<file path="config.mk">
export PLATFORM = asap7
export DESIGN_NAME = multicycle_controller_flat
export DESIGN_NICKNAME = d
export VERILOG_FILES = /design/src/rtl/multicycle_controller_pkg.sv /design/src/rtl/multicycle_controller_if.sv /design/src/rtl/multicycle_controller_alu_decoder.sv /design/src/rtl/multicycle_controller.sv /design/src/flat_wrapper.sv
export SDC_FILE = /design/constraint.sdc
export NUM_CORES = 1
export LEC_CHECK = 0
export ABC_AREA = 1
export BUFFER_PORTS_ARGS = -buffer_cell BUFx2_ASAP7_75t_R
export CAP_MARGIN = 20
export CORE_UTILIZATION = 45
export CORNER = TC
export DETAILED_ROUTE_END_ITERATION = 8
export PLACE_DENSITY = 0.82
export SYNTH_ARGS = -nofsm -noshare
export SYNTH_HDL_FRONTEND = slang
export SYNTH_SLANG_ARGS = --single-unit
</file>
<file path="constraint.sdc">
# times in ps, capacitances in fF
create_clock -name clk -period 490 [get_ports clk]
set_input_delay 98 -clock clk [delete_from_list [all_inputs] [get_ports clk]]
set_output_delay 98 -clock clk [all_outputs]
set_load 2 [all_outputs]
</file>
<file path="src/rtl/multicycle_controller_pkg.sv">
// Shared opcodes, datapath select encodings and FSM state type for the multicycle RV32I controller.
// The TRAP state exists only when MULTICYCLE_CTRL_ILLEGAL_TRAP_EN is defined.
package riscv_pkg;

  localparam logic [6:0] OP_LOAD   = 7'b0000011;
  localparam logic [6:0] OP_STORE  = 7'b0100011;
  localparam logic [6:0] OP_RTYPE  = 7'b0110011;
  localparam logic [6:0] OP_ITYPE  = 7'b0010011;
  localparam logic [6:0] OP_BRANCH = 7'b1100011;
  localparam logic [6:0] OP_JAL    = 7'b1101111;
  localparam logic [6:0] OP_JALR   = 7'b1100111;
  localparam logic [6:0] OP_LUI    = 7'b0110111;

  localparam logic [2:0] ALU_ADD = 3'b000;
  localparam logic [2:0] ALU_SUB = 3'b001;
  localparam logic [2:0] ALU_AND = 3'b010;
  localparam logic [2:0] ALU_OR  = 3'b011;
  localparam logic [2:0] ALU_SLT = 3'b101;

  localparam logic [2:0] IMM_I = 3'b000;
  localparam logic [2:0] IMM_S = 3'b001;
  localparam logic [2:0] IMM_B = 3'b010;
  localparam logic [2:0] IMM_J = 3'b011;
  localparam logic [2:0] IMM_U = 3'b100;

  localparam logic [1:0] RES_ALUOUT = 2'b00;
  localparam logic [1:0] RES_RDATA  = 2'b01;
  localparam logic [1:0] RES_ALU    = 2'b10;

  localparam logic [1:0] SRCA_PC    = 2'b00;
  localparam logic [1:0] SRCA_OLDPC = 2'b01;
  localparam logic [1:0] SRCA_RD1   = 2'b10;
  localparam logic [1:0] SRCA_ZERO  = 2'b11;

  localparam logic [1:0] SRCB_RD2  = 2'b00;
  localparam logic [1:0] SRCB_IMM  = 2'b01;
  localparam logic [1:0] SRCB_FOUR = 2'b10;

  typedef enum logic [1:0] {
    ALUOP_ADD   = 2'b00,
    ALUOP_SUB   = 2'b01,
    ALUOP_FUNCT = 2'b10
  } aluop_e;

  typedef enum logic [3:0] {
    S_FETCH,
    S_DECODE,
    S_MEMADR,
    S_MEMREAD,
    S_MEMWB,
    S_MEMWRITE,
    S_EXECUTER,
    S_EXECUTEI,
    S_ALUWB,
    S_BEQ,
    S_JAL,
    S_JALR,
    S_JALR_LINK,
    S_LUI
`ifdef MULTICYCLE_CTRL_ILLEGAL_TRAP_EN
    ,
    S_TRAP
`endif
  } state_e;

  function automatic logic [2:0] imm_src_of(input logic [6:0] op);
    case (op)
      OP_STORE:  return IMM_S;
      OP_BRANCH: return IMM_B;
      OP_JAL:    return IMM_J;
      OP_LUI:    return IMM_U;
      default:   return IMM_I;
    endcase
  endfunction

endpackage

</file>
<file path="src/rtl/multicycle_controller_if.sv">
// Control/status bundle between the multicycle controller (master) and the datapath (slave).
// Illegal is present only when MULTICYCLE_CTRL_ILLEGAL_TRAP_EN is defined.
interface multicycle_controller_if;
  logic [31:0] Instr;
  logic        Zero;
  logic        MemReady;
  logic        PCWrite;
  logic        AdrSrc;
  logic        MemWrite;
  logic        IRWrite;
  logic        RegWrite;
  logic [1:0]  ResultSrc;
  logic [1:0]  ALUSrcA;
  logic [1:0]  ALUSrcB;
  logic [2:0]  ALUControl;
  logic [2:0]  ImmSrc;
  logic        InstrDone;
`ifdef MULTICYCLE_CTRL_ILLEGAL_TRAP_EN
  logic        Illegal;
`endif

  modport master (
    input  Instr, Zero, MemReady,
    output PCWrite, AdrSrc, MemWrite, IRWrite, RegWrite, ResultSrc,
           ALUSrcA, ALUSrcB, ALUControl, ImmSrc, InstrDone
`ifdef MULTICYCLE_CTRL_ILLEGAL_TRAP_EN
    , output Illegal
`endif
  );

  modport slave (
    output Instr, Zero, MemReady,
    input  PCWrite, AdrSrc, MemWrite, IRWrite, RegWrite, ResultSrc,
           ALUSrcA, ALUSrcB, ALUControl, ImmSrc, InstrDone
`ifdef MULTICYCLE_CTRL_ILLEGAL_TRAP_EN
    , input Illegal
`endif
  );
endinterface

</file>
<file path="src/rtl/multicycle_controller_alu_decoder.sv">
// Maps ALUOp, funct3, Instr[30] and the opcode R/I bit to the ALU operation.
module alu_decoder
  import riscv_pkg::*;
(
  input  aluop_e     alu_op,
  input  logic [2:0] funct3,
  input  logic       funct7_5,
  input  logic       op_5,
  output logic [2:0] alu_control
);

  always_comb begin
    alu_control = ALU_ADD;
    case (alu_op)
      ALUOP_SUB: alu_control = ALU_SUB;
      ALUOP_FUNCT: begin
        case (funct3)
          // Instr[30] selects sub only for register-register ops; addi keeps add.
          3'b000:  alu_control = (funct7_5 && op_5) ? ALU_SUB : ALU_ADD;
          3'b010:  alu_control = ALU_SLT;
          3'b110:  alu_control = ALU_OR;
          3'b111:  alu_control = ALU_AND;
          default: alu_control = ALU_ADD;
        endcase
      end
      default: alu_control = ALU_ADD;
    endcase
  end

endmodule

</file>
<file path="src/rtl/multicycle_controller.sv">
// Moore sequencing FSM for the multicycle RV32I datapath, with MemReady stalls.
// Define MULTICYCLE_CTRL_ILLEGAL_TRAP_EN to trap on unsupported opcodes.
module multicycle_controller
  import riscv_pkg::*;
(
  input logic                    clk,
  input logic                    rst_n,
  multicycle_controller_if.master bus
);

  state_e     state_q, state_d;
  aluop_e     alu_op;
  logic [6:0] opcode;
  logic       pc_write, mem_write, ir_write, reg_write, instr_done;
  logic       adr_src;
  logic [1:0] result_src, src_a, src_b;
  logic [2:0] alu_control;
  logic       unused_instr;

  assign opcode       = bus.Instr[6:0];
  assign unused_instr = ^{bus.Instr[31], bus.Instr[29:15], bus.Instr[11:7]};

  always_ff @(posedge clk) begin
    if (!rst_n) state_q <= S_FETCH;
    else        state_q <= state_d;
  end

  always_comb begin
    state_d    = state_q;
    alu_op     = ALUOP_ADD;
    pc_write   = 1'b0;
    mem_write  = 1'b0;
    ir_write   = 1'b0;
    reg_write  = 1'b0;
    instr_done = 1'b0;
    adr_src    = 1'b0;
    result_src = RES_ALUOUT;
    src_a      = SRCA_PC;
    src_b      = SRCB_RD2;
    case (state_q)
      S_FETCH: begin
        src_b      = SRCB_FOUR;
        result_src = RES_ALU;
        if (bus.MemReady) begin
          ir_write = 1'b1;
          pc_write = 1'b1;
          state_d  = S_DECODE;
        end
      end
      S_DECODE: begin
        src_a = SRCA_OLDPC;
        src_b = SRCB_IMM;
        case (opcode)
          OP_LOAD, OP_STORE: state_d = S_MEMADR;
          OP_RTYPE:          state_d = S_EXECUTER;
          OP_ITYPE:          state_d = S_EXECUTEI;
          OP_BRANCH:         state_d = S_BEQ;
          OP_JAL:            state_d = S_JAL;
          OP_JALR:           state_d = S_JALR;
          OP_LUI:            state_d = S_LUI;
`ifdef MULTICYCLE_CTRL_ILLEGAL_TRAP_EN
          default:           state_d = S_TRAP;
`else
          default:           state_d = S_FETCH;
`endif
        endcase
      end
      S_MEMADR: begin
        src_a   = SRCA_RD1;
        src_b   = SRCB_IMM;
        state_d = (opcode == OP_STORE) ? S_MEMWRITE : S_MEMREAD;
      end
      S_MEMREAD: begin
        adr_src = 1'b1;
        if (bus.MemReady) state_d = S_MEMWB;
      end
      S_MEMWB: begin
        result_src = RES_RDATA;
        reg_write  = 1'b1;
        instr_done = 1'b1;
        state_d    = S_FETCH;
      end
      S_MEMWRITE: begin
        adr_src   = 1'b1;
        mem_write = 1'b1;
        if (bus.MemReady) begin
          instr_done = 1'b1;
          state_d    = S_FETCH;
        end
      end
      S_EXECUTER: begin
        src_a   = SRCA_RD1;
        alu_op  = ALUOP_FUNCT;
        state_d = S_ALUWB;
      end
      S_EXECUTEI: begin
        src_a   = SRCA_RD1;
        src_b   = SRCB_IMM;
        alu_op  = ALUOP_FUNCT;
        state_d = S_ALUWB;
      end
      S_LUI: begin
        src_a   = SRCA_ZERO;
        src_b   = SRCB_IMM;
        state_d = S_ALUWB;
      end
      S_ALUWB: begin
        reg_write  = 1'b1;
        instr_done = 1'b1;
        state_d    = S_FETCH;
      end
      S_BEQ: begin
        src_a      = SRCA_RD1;
        alu_op     = ALUOP_SUB;
        pc_write   = bus.Zero;
        instr_done = 1'b1;
        state_d    = S_FETCH;
      end
      S_JAL: begin
        src_a    = SRCA_OLDPC;
        src_b    = SRCB_FOUR;
        pc_write = 1'b1;
        state_d  = S_ALUWB;
      end
      S_JALR: begin
        src_a      = SRCA_RD1;
        src_b      = SRCB_IMM;
        result_src = RES_ALU;
        pc_write   = 1'b1;
        state_d    = S_JALR_LINK;
      end
      S_JALR_LINK: begin
        src_a      = SRCA_OLDPC;
        src_b      = SRCB_FOUR;
        result_src = RES_ALU;
        reg_write  = 1'b1;
        instr_done = 1'b1;
        state_d    = S_FETCH;
      end
`ifdef MULTICYCLE_CTRL_ILLEGAL_TRAP_EN
      S_TRAP: state_d = S_TRAP;
`endif
      default: state_d = S_FETCH;
    endcase
  end

  alu_decoder u_alu_decoder (
    .alu_op      (alu_op),
    .funct3      (bus.Instr[14:12]),
    .funct7_5    (bus.Instr[30]),
    .op_5        (bus.Instr[5]),
    .alu_control (alu_control)
  );

  // Strobes are masked by rst_n directly so an in-flight store stops writing before the reset edge.
  assign bus.PCWrite    = pc_write & rst_n;
  assign bus.MemWrite   = mem_write & rst_n;
  assign bus.IRWrite    = ir_write & rst_n;
  assign bus.RegWrite   = reg_write & rst_n;
  assign bus.InstrDone  = instr_done & rst_n;
  assign bus.AdrSrc     = adr_src;
  assign bus.ResultSrc  = result_src;
  assign bus.ALUSrcA    = src_a;
  assign bus.ALUSrcB    = src_b;
  assign bus.ALUControl = alu_control;
  assign bus.ImmSrc     = imm_src_of(opcode);
`ifdef MULTICYCLE_CTRL_ILLEGAL_TRAP_EN
  assign bus.Illegal    = (state_q == S_TRAP);
`endif

endmodule

</file>
<file path="src/flat_wrapper.sv">
// flat-port wrapper written by rule: the top's interface ports become plain ports
module multicycle_controller_flat import riscv_pkg::*;
  (clk, rst_n, bus_Instr, bus_Zero, bus_MemReady, bus_PCWrite, bus_AdrSrc, bus_MemWrite, bus_IRWrite, bus_RegWrite, bus_ResultSrc, bus_ALUSrcA, bus_ALUSrcB, bus_ALUControl, bus_ImmSrc, bus_InstrDone);
  multicycle_controller_if bus_i ();
  input logic clk;
  input logic rst_n;
  input wire logic [$bits(bus_i.Instr)-1:0] bus_Instr;
  input wire logic [$bits(bus_i.Zero)-1:0] bus_Zero;
  input wire logic [$bits(bus_i.MemReady)-1:0] bus_MemReady;
  output wire logic [$bits(bus_i.PCWrite)-1:0] bus_PCWrite;
  output wire logic [$bits(bus_i.AdrSrc)-1:0] bus_AdrSrc;
  output wire logic [$bits(bus_i.MemWrite)-1:0] bus_MemWrite;
  output wire logic [$bits(bus_i.IRWrite)-1:0] bus_IRWrite;
  output wire logic [$bits(bus_i.RegWrite)-1:0] bus_RegWrite;
  output wire logic [$bits(bus_i.ResultSrc)-1:0] bus_ResultSrc;
  output wire logic [$bits(bus_i.ALUSrcA)-1:0] bus_ALUSrcA;
  output wire logic [$bits(bus_i.ALUSrcB)-1:0] bus_ALUSrcB;
  output wire logic [$bits(bus_i.ALUControl)-1:0] bus_ALUControl;
  output wire logic [$bits(bus_i.ImmSrc)-1:0] bus_ImmSrc;
  output wire logic [$bits(bus_i.InstrDone)-1:0] bus_InstrDone;
  assign bus_i.Instr = bus_Instr;
  assign bus_i.Zero = bus_Zero;
  assign bus_i.MemReady = bus_MemReady;
  assign bus_PCWrite = bus_i.PCWrite;
  assign bus_AdrSrc = bus_i.AdrSrc;
  assign bus_MemWrite = bus_i.MemWrite;
  assign bus_IRWrite = bus_i.IRWrite;
  assign bus_RegWrite = bus_i.RegWrite;
  assign bus_ResultSrc = bus_i.ResultSrc;
  assign bus_ALUSrcA = bus_i.ALUSrcA;
  assign bus_ALUSrcB = bus_i.ALUSrcB;
  assign bus_ALUControl = bus_i.ALUControl;
  assign bus_ImmSrc = bus_i.ImmSrc;
  assign bus_InstrDone = bus_i.InstrDone;
  multicycle_controller u_core (.clk(clk), .rst_n(rst_n), .bus(bus_i));
endmodule
</file>
=== Word level (Yosys, flattened, before mapping) ===
Index checks and enable logic that the tools add are counted.

* Add/sub/neg operators: 0
* Muxes and demuxes: 21
* $mul: 0
* Bitwise operators: 5
* Divide/modulo/power cells: 0
* Shifts and indexed selects: 0
* Reduce and logical (&&, ||, !) cells: 16
* $lt $le $gt $ge: 0
* Eq/ne operators: 29

{| class="wikitable"
|+ Operators with widths
! cell !! number
|-
| one-hot mux 4 bit (7 select lines) || 2
|-
| == test 4 bit, second input constant || 6
|-
| one-hot mux 3 bit (4 select lines) || 2
|-
| == test 7 x 6 -> 1 bit, second input constant || 3
|-
| == test 7 bit, second input constant || 3
|-
| == test 4 x 3 -> 1 bit, second input constant || 4
|-
| two-way mux 4 bit || 3
|-
| one-hot mux 2 bit (2 select lines) || 3
|-
| OR reduction 3 bit || 4
|-
| OR reduction 5 bit || 2
|-
| == test 4 x 2 -> 1 bit, second input constant || 2
|-
| OR reduction 2 bit || 4
|-
| OR reduction 4 bit || 2
|-
| == test 7 x 2 -> 1 bit, second input constant || 1
|-
| == test 7 x 5 -> 1 bit, second input constant || 1
|-
| == test 3 bit, second input constant || 2
|-
| two-way mux 1 bit || 6
|-
| inequality test 2 bit, second input constant || 3
|-
| one-hot mux 2 bit (3 select lines) || 1
|-
| one-hot mux 3 bit (2 select lines) || 1
|-
| AND 1 bit || 5
|-
| == test 4 x 1 -> 1 bit, second input constant || 1
|-
| logical NOT 4 bit || 1
|-
| == test 3 x 2 -> 1 bit, second input constant || 1
|-
| other kinds (8) || 8
|}

* RAM bits: 0
* Memories: 0
* Bits of input ports: 36
* Register bits after elaboration: 4
* Bits in latches: 0
* Logic and storage cells: 72
* Bits in read-only memories: 0

=== Logic depth before layout (Yosys ltp) ===
Gate-level depths: netlist of run 1.

* Depth after elaboration: 5
* Depth in mapped cells: 7
* Gate-level depth less buffers: 7

=== By module ===
From an unflattened synthesis of run 1, not the netlist that was laid out.

* Cell total of the unflattened synthesis: 111
* Area total of the unflattened synthesis: 11.300 um^2

{| class="wikitable"
|+ Modules (own cells, without submodules)
! module !! cells each !! area an instance (um^2) !! instances !! sequential area each (um^2)
|-
| multicycle_controller || 99 || 10.089 || 1 || 1.166
|-
| alu_decoder || 12 || 1.210 || 1 || 0.000
|}

=== Least setup slack after synthesis of run 1 ===
No wires, ideal clock.

* Path kind: register to output
* Start: register u_core.state_q[2]
* End: output port bus_PCWrite
* Data arrival time: 204.0 ps
* Buffers on the path: 0
* Slack: 188.0 ps
* Cell stages (with the launch flop): 7
* Cell sequence: DFFHQNx1 > INVx2 > NOR2x1 > NAND2x1 > INVx2 > AO22x1 > AO21x1

* Word-level cells in the longest chain between the ends: 4
* Elaborated cells on any way between the ends: 7
* Classes of those cells: eq/ne (3); mux (1); bitwise (1); reduce/logical (2)

{| class="wikitable"
|+ RTL lines
! what !! line !! source
|-
| start: declaration || multicycle_controller.sv:11 || <nowiki>state_e state_q, state_d;</nowiki>
|-
| start signal: assignment || multicycle_controller.sv:25 || <nowiki>else state_q <= state_d;</nowiki>
|-
| == test 4 bit || multicycle_controller.sv:40 || <nowiki>case (state_q)</nowiki>
|-
| OR reduction 2 bit (no line) || n/a ||
|-
| one-hot mux 1 bit (3 select lines) * || multicycle_controller.sv:40 ||
|-
| AND 1 bit * || multicycle_controller.sv:156 || <nowiki>assign bus.PCWrite = pc_write & rst_n;</nowiki>
|-
| end: declaration || flat_wrapper.sv:10 || <nowiki>output wire logic [$bits(bus_i.PCWrite)-1:0] bus_PCWrite;</nowiki>
|}

Every way passes the cells marked *; elsewhere a longest branch is shown, timed or not.

=== Final worst setup path of run 1 ===
Ends and elaborated chain as after synthesis.

==> results.json, run 1 <==
{
  "outcome": "completed",
  "finish.instance_area_um2": 14.9,
  "final_cell_mix": "BUFx2_ASAP7_75t_R (35), NAND2x1_ASAP7_75t_R (28), INVx1_ASAP7_75t_R (16), NOR2x1_ASAP7_75t_R (14), OAI21x1_ASAP7_75t_R (8)",
  "routed_wirelength_um": 220,
  "buffer_ports.inserted": 32,
  "floorplan.die_area_um2": 49.5,
  "utilization": 0.616,
  "layout.cells.most_common": "BUFx2_ASAP7_75t_R",
  "syn-mean-instance-area_um2": 0.0993,
  "power.leakage_nw": 13.8,
  "worst_r2r_startpoint": "u_core.state_q[0]$_SDFFE_PN0P_",
  "power-per-cell-area_nw_per_um2": 2520,
  "worst-slew-pin-transition_ps": 82.6,
  "critical_path.startpoint_type": "flip-flop",
  "final_period_demand_of_the_worst_path_ps": 365,
  "final_max_slew_viol_count": 0,
  "rr_worst_depth": 6,
  "finalWorstSetupSlack_ps": 125,
  "route.detailed.vias_per_inst": 5.35,
  "post_route_cells_drive_above_1_share": 0.369,
  "grt_first_pass_wirelength_um": 399,
  "hold_viol_final": 0,
  "groute.usage.overall": 0.0590,
  "register_with_the_most_flip_flops": "u_core.state_q",
  "diodes": 0,
  "end_kind": "output pin",
  "number_of_buffers_on_the_longest_clock_path": 2,
  "rows": 18,
  "fin_worst_hold_slack_ps": 81.9,
  "worst_slew_margin_rel": 0.742,
  "timing.critical_path.required_ps": 392,
  "floorplan.io_pins": 54,
  "worstHoldPathCells": 2,
  "largest_register_ffs": 4,
  "timing.reg2reg.setup_slack_ps": 259,
  "globalRoute.totalOverflow": 0,
  "synth_seq_cells": 4,
  "synth.distinct_cells": 25,
  "cts.root.buffer_cell": "BUFx2_ASAP7_75t_R",
  "crit_buf_inv": 3,
  "detailedRoute.firstIterationViolations": 16,
  "hold_path.class": "flip-flop to flip-flop",
  "drc": 0,
  "firstDrtPassIters": 2,
  "postCtsSetupBuffers": 0,
  "path_clk_slew_ps": 9,
  "clock_tree_from_tritoncts": "built",
  "cp_data_arrival_time_ps": 267,
  "synth_seq_area_share": 0.102,
  "r2r-end": "u_core.state_q[2]$_SDFFE_PN0P_",
  "post_drt_antenna_nets": 0,
  "totalNegativeSetupSlack_ps": 0,
  "max_clock_skew_ps": 1.34,
  "max_cap_violations": 0,
  "core_area_um2": 24.1,
  "route.detailed.wl_per_inst_um": 1.19,
  "slowest_stage": "DFFHQNx1_ASAP7_75t_R",
  "holdCritStartpoint": "u_core.state_q[1]$_SDFFE_PN0P_",
  "dp_worst_setup_slack_ps": 154,
  "timing.hold.worst_endpoint": "u_core.state_q[1]$_SDFFE_PN0P_",
  "post_layout_nonfiller_instances": 185,
  "postCtsHoldBufs": 0,
  "synth-warning-count": 1,
  "critical-path-max-stage-delay_ps": 75,
  "pin_count_of_the_biggest_net_entering_global_routing": 10,
  "synthesis.nets": 151,
  "clock_latency_of_the_later_clocked_register_in_the_worst_skew_pair_ps": 34,
  "tritoncts.num_buffers": 3,
  "routabilityCongestion": 0.526,
  "cell_type_group_with_the_largest_total_delay_on_the_critical_path": "flip-flops",
  "reg_top3": "u_core.state_q (4)",
  "post-route-period-util": 0.744,
  "worst-setup-path-type": "flip-flop to output pin",
  "mappedNetlistArea_um2": 11.4,
  "vertical_die_dimension_um": 7.04,
  "finish.net_count": 187,
  "timing.critical_path.mode_cell": "INVx2_ASAP7_75t_R",
  "post_dp_cell_area_um2": 14.7,
  "start_util": 0.473,
  "crit_chain": "INVx2, NOR2x1, NAND2x1, INVx2, AO22x1, AO21x1, BUFx2",
  "htree_levels": 1,
  "netlist_instances": 115,
  "vias": 989,
  "area_added_between_synthesis_and_finish_pct": 30.3,
  "via_count_of_the_first_global_routing_pass": 999,
  "ctsResizeCount": 0,
  "setup_violations": 0,
  "p_total_mw": 0.0374,
  "dpl.cell_count": 182,
  "vdd.ir_drop.worst_v": 0.00140,
  "critical_path_peak_fanout": 6,
  "dieWidth_um": 7.04,
  "dp_hpwl_um": 207,
  "clock-sinks": 4,
  "setup_repair_after_global_routing_missed_its_margin": "no",
  "fmax_mhz": 2740
}
==> worst min-delay path, cell delays in order (launching register included) <==
cell,delay (ps)
DFFHQNx1_ASAP7_75t_R,60
OR4x2_ASAP7_75t_R,25
AOI21x1_ASAP7_75t_R,8
==> layout make-up <==
| type | count | area (um2) |
|---|---|---|
| Clock buffer | 3 | 0.219 |
| Fill cell | 158 | 9.27 |
| Inverter | 21 | 1.01 |
| Multi-Input combinational cell | 89 | 9.10 |
| Sequential cell | 4 | 1.17 |
| Tap cell | 36 | 1.05 |
| Timing Repair Buffer | 32 | 2.33 |
==> synthesized netlist by cell type <==
cell	instances	share of area
NOR2x1_ASAP7_75t_R	14	0.11
AOI21x1_ASAP7_75t_R	7	0.072
NOR2x2_ASAP7_75t_R	2	0.026
INVx2_ASAP7_75t_R	4	0.020
NAND2x2_ASAP7_75t_R	3	0.038
NAND2x1_ASAP7_75t_R	28	0.21
OR5x2_ASAP7_75t_R	1	0.011
INVx3_ASAP7_75t_R	1	0.0064
OR4x1_ASAP7_75t_R	1	0.0089
AND2x4_ASAP7_75t_R	1	0.013
OR3x1_ASAP7_75t_R	1	0.0077
DFFHQNx1_ASAP7_75t_R	4	0.10
AND2x2_ASAP7_75t_R	4	0.031
AND3x1_ASAP7_75t_R	6	0.046
NOR3x1_ASAP7_75t_R	1	0.014
AND3x4_ASAP7_75t_R	1	0.018
AO22x1_ASAP7_75t_R	1	0.011
OR4x2_ASAP7_75t_R	1	0.010
OA21x2_ASAP7_75t_R	2	0.018
NAND3x1_ASAP7_75t_R	2	0.028
OAI21x1_ASAP7_75t_R	8	0.082
AO21x1_ASAP7_75t_R	4	0.031
AO32x1_ASAP7_75t_R	1	0.010
INVx1_ASAP7_75t_R	16	0.061
BUFx6f_ASAP7_75t_R	1	0.013
==> power breakdown <==
part,internal (mW),switching [mW]
logic,0.00702,0.00967
clock network,0.00614,0.00348
registers,0.0102,0.000872
==> cells by family (layout without fill, tap and decap cells) <==
family | Yosys count | after routing | synth area share
AOI/OAI and AO/OA | 23 | 23 | 0.223
buffers and inverters | 22 | 56 | 0.101
DFF | 4 | 4 | 0.102
and+or+nand+nor | 66 | 66 | 0.573
==> per-layer routing <==
layer	up-vias	wire length, um	part of all wire	GRT usage
M3	47	106	0.48	0.119
M1	435	-	-	-
M7	-	0	0	0
M2	494	83	0.38	0.128
M4	13	21	0.095	0.0184
M5	0	9	0.041	0.0222
M6	0	0	0	0
==> worst max-delay path by stage <==
stage	depth (start not counted)	from	endpoint
after CTS	7	u_core.state_q[2]$_SDFFE_PN0P_	bus_PCWrite
after floorplan	6	u_core.state_q[2]$_SDFFE_PN0P_	bus_PCWrite
final	7	u_core.state_q[2]$_SDFFE_PN0P_	bus_PCWrite
after global routing	7	u_core.state_q[2]$_SDFFE_PN0P_	bus_PCWrite
after global placement	6	bus_Instr[1]	bus_ImmSrc[1]
after detailed placement	6	bus_Instr[1]	bus_ImmSrc[1]
No activity file was read; power rests on OpenSTA's default activity.
==> inputs of run 2 (changes only) <==
--- a/config.mk
+++ b/config.mk
@@ -8,10 +8,10 @@
 export ABC_AREA = 1
 export BUFFER_PORTS_ARGS = -buffer_cell BUFx2_ASAP7_75t_R
 export CAP_MARGIN = 20
-export CORE_UTILIZATION = 45
+export CORE_UTILIZATION = 40
 export CORNER = TC
 export DETAILED_ROUTE_END_ITERATION = 8
-export PLACE_DENSITY = 0.82
+export PLACE_DENSITY = 0.77
 export SYNTH_ARGS = -nofsm -noshare
 export SYNTH_HDL_FRONTEND = slang
 export SYNTH_SLANG_ARGS = --single-unit
==> constraint.sdc (replaced) <==
# times in ps, capacitances in fF
create_clock -name clk -period 290 [get_ports clk]
set_input_delay 58 -clock clk [delete_from_list [all_inputs] [get_ports clk]]
set_output_delay 58 -clock clk [all_outputs]
set_load 2 [all_outputs]
==> results.json, run 2 (synthesized netlist as in run 1, its figures left out) <==
{
  "outcome": "finished, violations left",
  "violations": "negative setup slack",
  "worst-setup-path-type": "flip-flop to output pin",
  "end_kind": "output pin",
  "globalRoute.totalOverflow": 0,
  "path_clk_slew_ps": 10,
  "cts.root.buffer_cell": "BUFx2_ASAP7_75t_R",
  "worst-slew-pin-transition_ps": 57.6,
  "rows": 19,
  "power-per-cell-area_nw_per_um2": 4010,
  "setup_repair_after_global_routing_missed_its_margin": "yes",
  "route.detailed.vias_per_inst": 5.31,
  "core_area_um2": 27.1,
  "wl_m4_um": 27,
  "routed_wirelength_um": 263,
  "firstDrtPassIters": 2,
  "finish.net_count": 206,
  "dieWidth_um": 7.34,
  "register_with_the_most_flip_flops": "u_core.state_q",
  "post_dp_cell_area_um2": 15.4,
  "register_area_um2": 1.17,
  "post-route-period-util": 1.03,
  "combined_area_of_the_multi_input_logic_cells_um2": 9.46,
  "timing.hold.worst_endpoint": "u_core.state_q[0]$_SDFFE_PN0P_",
  "tritoncts.num_buffers": 3,
  "via_count_of_the_first_global_routing_pass": 1119,
  "final_period_demand_of_the_worst_path_ps": 300,
  "grt_first_pass_wirelength_um": 424,
  "holdCritStartpoint": "rst_n",
  "worst_r2r_startpoint": "u_core.state_q[1]$_SDFFE_PN0P_",
  "fill_cell_instance_count_of_the_final_layout": 159,
  "r2r-end": "u_core.state_q[2]$_SDFFE_PN0P_",
  "hold_viol_final": 0,
  "dp_hpwl_um": 220,
  "vertical_die_dimension_um": 7.34,
  "rr_worst_depth": 10,
  "detailedRoute.firstIterationViolations": 22,
  "layout.cells.most_common": "BUFx2_ASAP7_75t_R",
  "routed-wl-m3_um": 139,
  "vias": 1094,
  "floorplan.io_pins": 54,
  "pin_count_of_the_biggest_net_entering_global_routing": 10,
  "vdd.ir_drop.worst_v": 0.00154,
  "floorplan.die_area_um2": 53.9,
  "timing.critical_path.required_ps": 232,
  "max_cap_violations": 0,
  "route.detailed.wl_per_inst_um": 1.28,
  "number_of_buffers_on_the_longest_clock_path": 2,
  "max_clock_skew_ps": 1.50,
  "fmax_mhz": 3330,
  "hold_path.class": "input port to flip-flop",
  "buffer_ports.inserted": 32,
  "worstHoldPathCells": 3,
  "final_max_slew_viol_count": 0,
  "timing.reg2reg.setup_slack_ps": 36,
  "detail_route.wirelength.m2_um": 87,
  "critical_path_peak_fanout": 5,
  "start_util": 0.421,
  "critical_path.startpoint_type": "flip-flop",
  "power.leakage_nw": 19.2,
  "diodes": 0,
  "post_drt_antenna_nets": 0,
  "htree_levels": 1,
  "worst_slew_margin_rel": 0.820,
  "area_added_between_synthesis_and_finish_pct": 52.5,
  "utilization": 0.641,
  "largest_register_ffs": 4,
  "reg_top3": "u_core.state_q (4)",
  "clock-sinks": 4,
  "drc": 0,
  "groute.usage.overall": 0.0602,
  "post_route_cells_drive_above_1_share": 0.488,
  "finalWorstSetupSlack_ps": -9.88,
  "routabilityCongestion": 0.474,
  "setup_violations": 4,
  "finish.instance_area_um2": 17.4,
  "clock_latency_of_the_later_clocked_register_in_the_worst_skew_pair_ps": 34,
  "cp_data_arrival_time_ps": 242,
  "clock_tree_from_tritoncts": "built",
  "final_cell_mix": "BUFx2_ASAP7_75t_R (28), NAND2x1_ASAP7_75t_R (24), BUFx3_ASAP7_75t_R (21), INVx1_ASAP7_75t_R (14), NOR2x1_ASAP7_75t_R (13)"
}
[run 2: changes by cell type in the layout (fill, tap and decap cells not counted), sizes merged]
cell,change
BUF,+19
[run 2: how the worst max path moves through the flow]
stage | start | to | slack, ps | cells after the start
4_1_cts | u_core.state_q[3]$_SDFFE_PN0P_ | bus_ALUSrcA[1] | -8 | 7
2_1_floorplan | u_core.state_q[2]$_SDFFE_PN0P_ | bus_PCWrite | 28 | 6
6_report | u_core.state_q[3]$_SDFFE_PN0P_ | bus_PCWrite | -10 | 6
3_3_place_gp | u_core.state_q[3]$_SDFFE_PN0P_ | bus_PCWrite | 23 | 6
5_1_grt | u_core.state_q[3]$_SDFFE_PN0P_ | bus_ALUSrcA[1] | -16 | 7
3_5_place_dp | u_core.state_q[3]$_SDFFE_PN0P_ | bus_PCWrite | 21 | 6
[run 2: repair_timing]
item                       CTS  global route
setup buffers                3             9
setup endpoints to repair    7            12
hold buffers                 0             0
pin swaps                    5             3
resized for setup            8            13
[run 2: critical path: stages, from the launching register on]
cell	delay, ps
DFFHQNx1_ASAP7_75t_R	64
BUFx3_ASAP7_75t_R	28
AND2x4_ASAP7_75t_R	26
AND2x4_ASAP7_75t_R	24
AND3x4_ASAP7_75t_R	23
AO21x1_ASAP7_75t_R	22
BUFx3_ASAP7_75t_R	19
[run 2: routing by layer]
metal	GRT usage	vias to the layer above	part of all wire
M7	0	-	0
M6	0	0	0
M5	0.0156	0	0.034
M4	0.0193	13	0.10
M3	0.141	61	0.53
M2	0.113	547	0.33
M1	-	473	-
[run 2: final cells by class]
type                       instances  share of cell area
tap                               38              0.0637
clock buffer                       3              0.0126
multi-input combinational         89               0.544
inverter                          21              0.0611
timing repair buffer              51               0.252
sequential                         4              0.0670
[run 2: power by group]
part           internal [mW]  switching [mW]  total, mW
Clock                 0.0104         0.00617     0.0166
Sequential            0.0173        0.000300     0.0176
Combinational         0.0162          0.0194     0.0357
Total                 0.0439          0.0259     0.0698
[run 2: through the flow]
stage	instances	total power [mW]	setup slack (ps)	TNS (ps)	hold WS (ps)
4_1_cts	197	0.0677	-8.10	-29.9	59.2
2_1_floorplan	115	0.0392	28.0	0	65.1
6_report	206	0.0698	-9.88	-28.2	58.9
3_5_place_dp	191	0.0508	21.2	0	87.5
5_1_grt	206	0.0722	-15.7	-64.3	60.6
3_3_place_gp	191	0.0503	23.0	0	86.4
==> inputs of run 3 (changes only) <==
--- a/config.mk
+++ b/config.mk
@@ -8,10 +8,11 @@
 export ABC_AREA = 1
 export BUFFER_PORTS_ARGS = -buffer_cell BUFx2_ASAP7_75t_R
 export CAP_MARGIN = 20
-export CORE_UTILIZATION = 40
+export CORE_UTILIZATION = 35
 export CORNER = TC
 export DETAILED_ROUTE_END_ITERATION = 8
-export PLACE_DENSITY = 0.77
+export PLACE_DENSITY = 0.69
+export SLEW_MARGIN = 40
 export SYNTH_ARGS = -nofsm -noshare
 export SYNTH_HDL_FRONTEND = slang
 export SYNTH_SLANG_ARGS = --single-unit
==> results.json, run 3 (synthesized netlist as in run 1, its figures left out) <==
{
  "outcome": "finished, violations left",
  "violations": "negative setup slack",
  "post_drt_antenna_nets": 0,
  "post_route_cells_drive_above_1_share": 0.482,
  "reg_top3": "u_core.state_q (4)",
  "floorplan.die_area_um2": 59.5,
  "finish.net_count": 208,
  "dp_hpwl_um": 225,
  "sequentialPowerShare": 0.258,
  "final_cell_mix": "BUFx2_ASAP7_75t_R (27), NAND2x1_ASAP7_75t_R (25), BUFx3_ASAP7_75t_R (25), INVx1_ASAP7_75t_R (14), NOR2x1_ASAP7_75t_R (14)",
  "htree_levels": 1,
  "setup_violations": 5,
  "int_pwr_mw": 0.0432,
  "max_cap_violations": 0,
  "register_with_the_most_flip_flops": "u_core.state_q",
  "tritoncts.num_buffers": 3,
  "dpl.cell_count": 192,
  "detailedRoute.firstIterationViolations": 15,
  "fill_cell_instance_count_of_the_final_layout": 183,
  "max_clock_skew_ps": 1.08,
  "floorplan.io_pins": 54,
  "firstDrtPassIters": 2,
  "pin_count_of_the_biggest_net_entering_global_routing": 10,
  "worstHoldPathCells": 3,
  "path_clk_slew_ps": 9,
  "cts.root.buffer_cell": "BUFx2_ASAP7_75t_R",
  "worst-slew-pin-transition_ps": 50.4,
  "area_added_between_synthesis_and_finish_pct": 52.4,
  "worst_r2r_startpoint": "u_core.state_q[3]$_SDFFE_PN0P_",
  "end_kind": "output pin",
  "timing.critical_path.required_ps": 232,
  "buffer_ports.inserted": 32,
  "detail_route.wirelength.m2_um": 88,
  "post_layout_nonfiller_instances": 210,
  "routed_wirelength_um": 260,
  "post-route-period-util": 1.02,
  "clock_tree_from_tritoncts": "built",
  "worst_slew_margin_rel": 0.842,
  "top_layer": "M5",
  "final_max_slew_viol_count": 0,
  "wl_m4_um": 23,
  "drc": 0,
  "diodes": 0,
  "largest_register_ffs": 4,
  "critical_path.startpoint_type": "flip-flop",
  "dieWidth_um": 7.71,
  "final_period_demand_of_the_worst_path_ps": 296,
  "routed-wl-m3_um": 135,
  "power_switching_mw": 0.0249,
  "via_count_of_the_first_global_routing_pass": 1106,
  "rows": 20,
  "r2r-end": "u_core.state_q[0]$_SDFFE_PN0P_",
  "clock_latency_of_the_later_clocked_register_in_the_worst_skew_pair_ps": 33,
  "groute.usage.overall": 0.0543,
  "clock-sinks": 4,
  "hold_viol_final": 0,
  "utilization": 0.568,
  "clock_power_share": 0.238,
  "comb_power_share": 0.504,
  "hold_path.class": "input port to flip-flop",
  "power.leakage_nw": 19.2,
  "holdCritStartpoint": "rst_n",
  "start_util": 0.373,
  "cp_data_arrival_time_ps": 238,
  "globalRoute.totalOverflow": 0,
  "rr_worst_depth": 8,
  "timing.hold.worst_endpoint": "u_core.state_q[0]$_SDFFE_PN0P_",
  "timing.reg2reg.setup_slack_ps": 67,
  "power.share.switching": 0.366,
  "number_of_buffers_on_the_longest_clock_path": 2,
  "power-per-cell-area_nw_per_um2": 3920,
  "routabilityCongestion": 0.468,
  "route.detailed.wl_per_inst_um": 1.24,
  "critical_path_peak_fanout": 4,
  "vertical_die_dimension_um": 7.71,
  "route.detailed.vias_per_inst": 5.12,
  "fmax_mhz": 3380,
  "core_area_um2": 30.6,
  "finalWorstSetupSlack_ps": -5.82,
  "worst-setup-path-type": "flip-flop to output pin",
  "layout.cells.most_common": "BUFx2_ASAP7_75t_R",
  "setup_repair_after_global_routing_missed_its_margin": "yes",
  "grt_first_pass_wirelength_um": 434,
  "vdd.ir_drop.worst_v": 0.00299,
  "vias": 1076
}
[run 3: cell types whose count changed in the layout (fill, tap and decap cells not counted), sizes merged]
cell / previous run / this run
BUF: 54 / 56
[run 3: stage by stage]
| stage | power, mW | area [um2] | hold WS, ps | setup TNS [ps] | worst slack (ps) |
|---|---|---|---|---|---|
| after floorplan | 0.0392 | 11.4 | 65.1 | 0 | 28.0 |
| after global placement | 0.0498 | 15.4 | 87.0 | 0 | 22.2 |
| after detailed placement | 0.0502 | 15.4 | 87.7 | 0 | 20.3 |
| after CTS | 0.0673 | 16.4 | 59.5 | -22.8 | -6.67 |
| after global routing | 0.0711 | 17.4 | 60.7 | -80.5 | -16.3 |
| final | 0.0681 | 17.4 | 59.7 | -20.5 | -5.82 |
[run 3: repair_timing]
item                                    CTS  global route
endpoints found under the setup margin    8            10
cloned                                    0             0
pin swaps                                 5             8
resized for setup                         8             7
hold buffers                              0             0
setup buffers                             6             9
[run 3: final cells by class]
type,count,area [um2],share of cell area
clock buffers,3,0.219,0.0126
inverters,21,1.04,0.0595
multi-input cells,89,9.29,0.534
flip-flops and latches,4,1.17,0.0671
well taps,40,1.17,0.0671
repair buffers,53,4.52,0.260
[run 3: worst max path at each step]
stage,endpoint,start,slack [ps],cells past startpoint
after floorplan,bus_PCWrite,u_core.state_q[2]$_SDFFE_PN0P_,28,6
after global placement,bus_PCWrite,u_core.state_q[3]$_SDFFE_PN0P_,22,6
after detailed placement,bus_PCWrite,u_core.state_q[3]$_SDFFE_PN0P_,20,6
after CTS,bus_ALUSrcA[1],u_core.state_q[3]$_SDFFE_PN0P_,-7,7
after global routing,bus_PCWrite,u_core.state_q[3]$_SDFFE_PN0P_,-16,6
final,bus_PCWrite,u_core.state_q[3]$_SDFFE_PN0P_,-6,6
[run 3: per-layer routing]
metal | vias to the layer above | track usage
M3 | 41 | 0.116
M7 | - | 0
M4 | 15 | 0.0189
M2 | 543 | 0.107
M6 | 0 | 0
M5 | 0 | 0.0207
M1 | 477 | -
[run 3: worst max-delay path: stages (launching register included)]
cell and delay (ps):
DFFHQNx1_ASAP7_75t_R 67, NOR2x1_ASAP7_75t_R 31, NAND2x1_ASAP7_75t_R 26, INVx2_ASAP7_75t_R 12
AO22x1_ASAP7_75t_R 26, AO21x1_ASAP7_75t_R 22, BUFx3_ASAP7_75t_R 20
[run 3: power groups by stage]
stage | logic [mW] | registers, mW | clock network [mW]
3_3_place_gp | 0.0319 | 0.0179 | 0
4_1_cts | 0.0333 | 0.0176 | 0.0164
5_1_grt | 0.0361 | 0.0176 | 0.0175
3_5_place_dp | 0.0323 | 0.0179 | 0
6_report | 0.0343 | 0.0176 | 0.0162
2_1_floorplan | 0.0212 | 0.0180 | 0
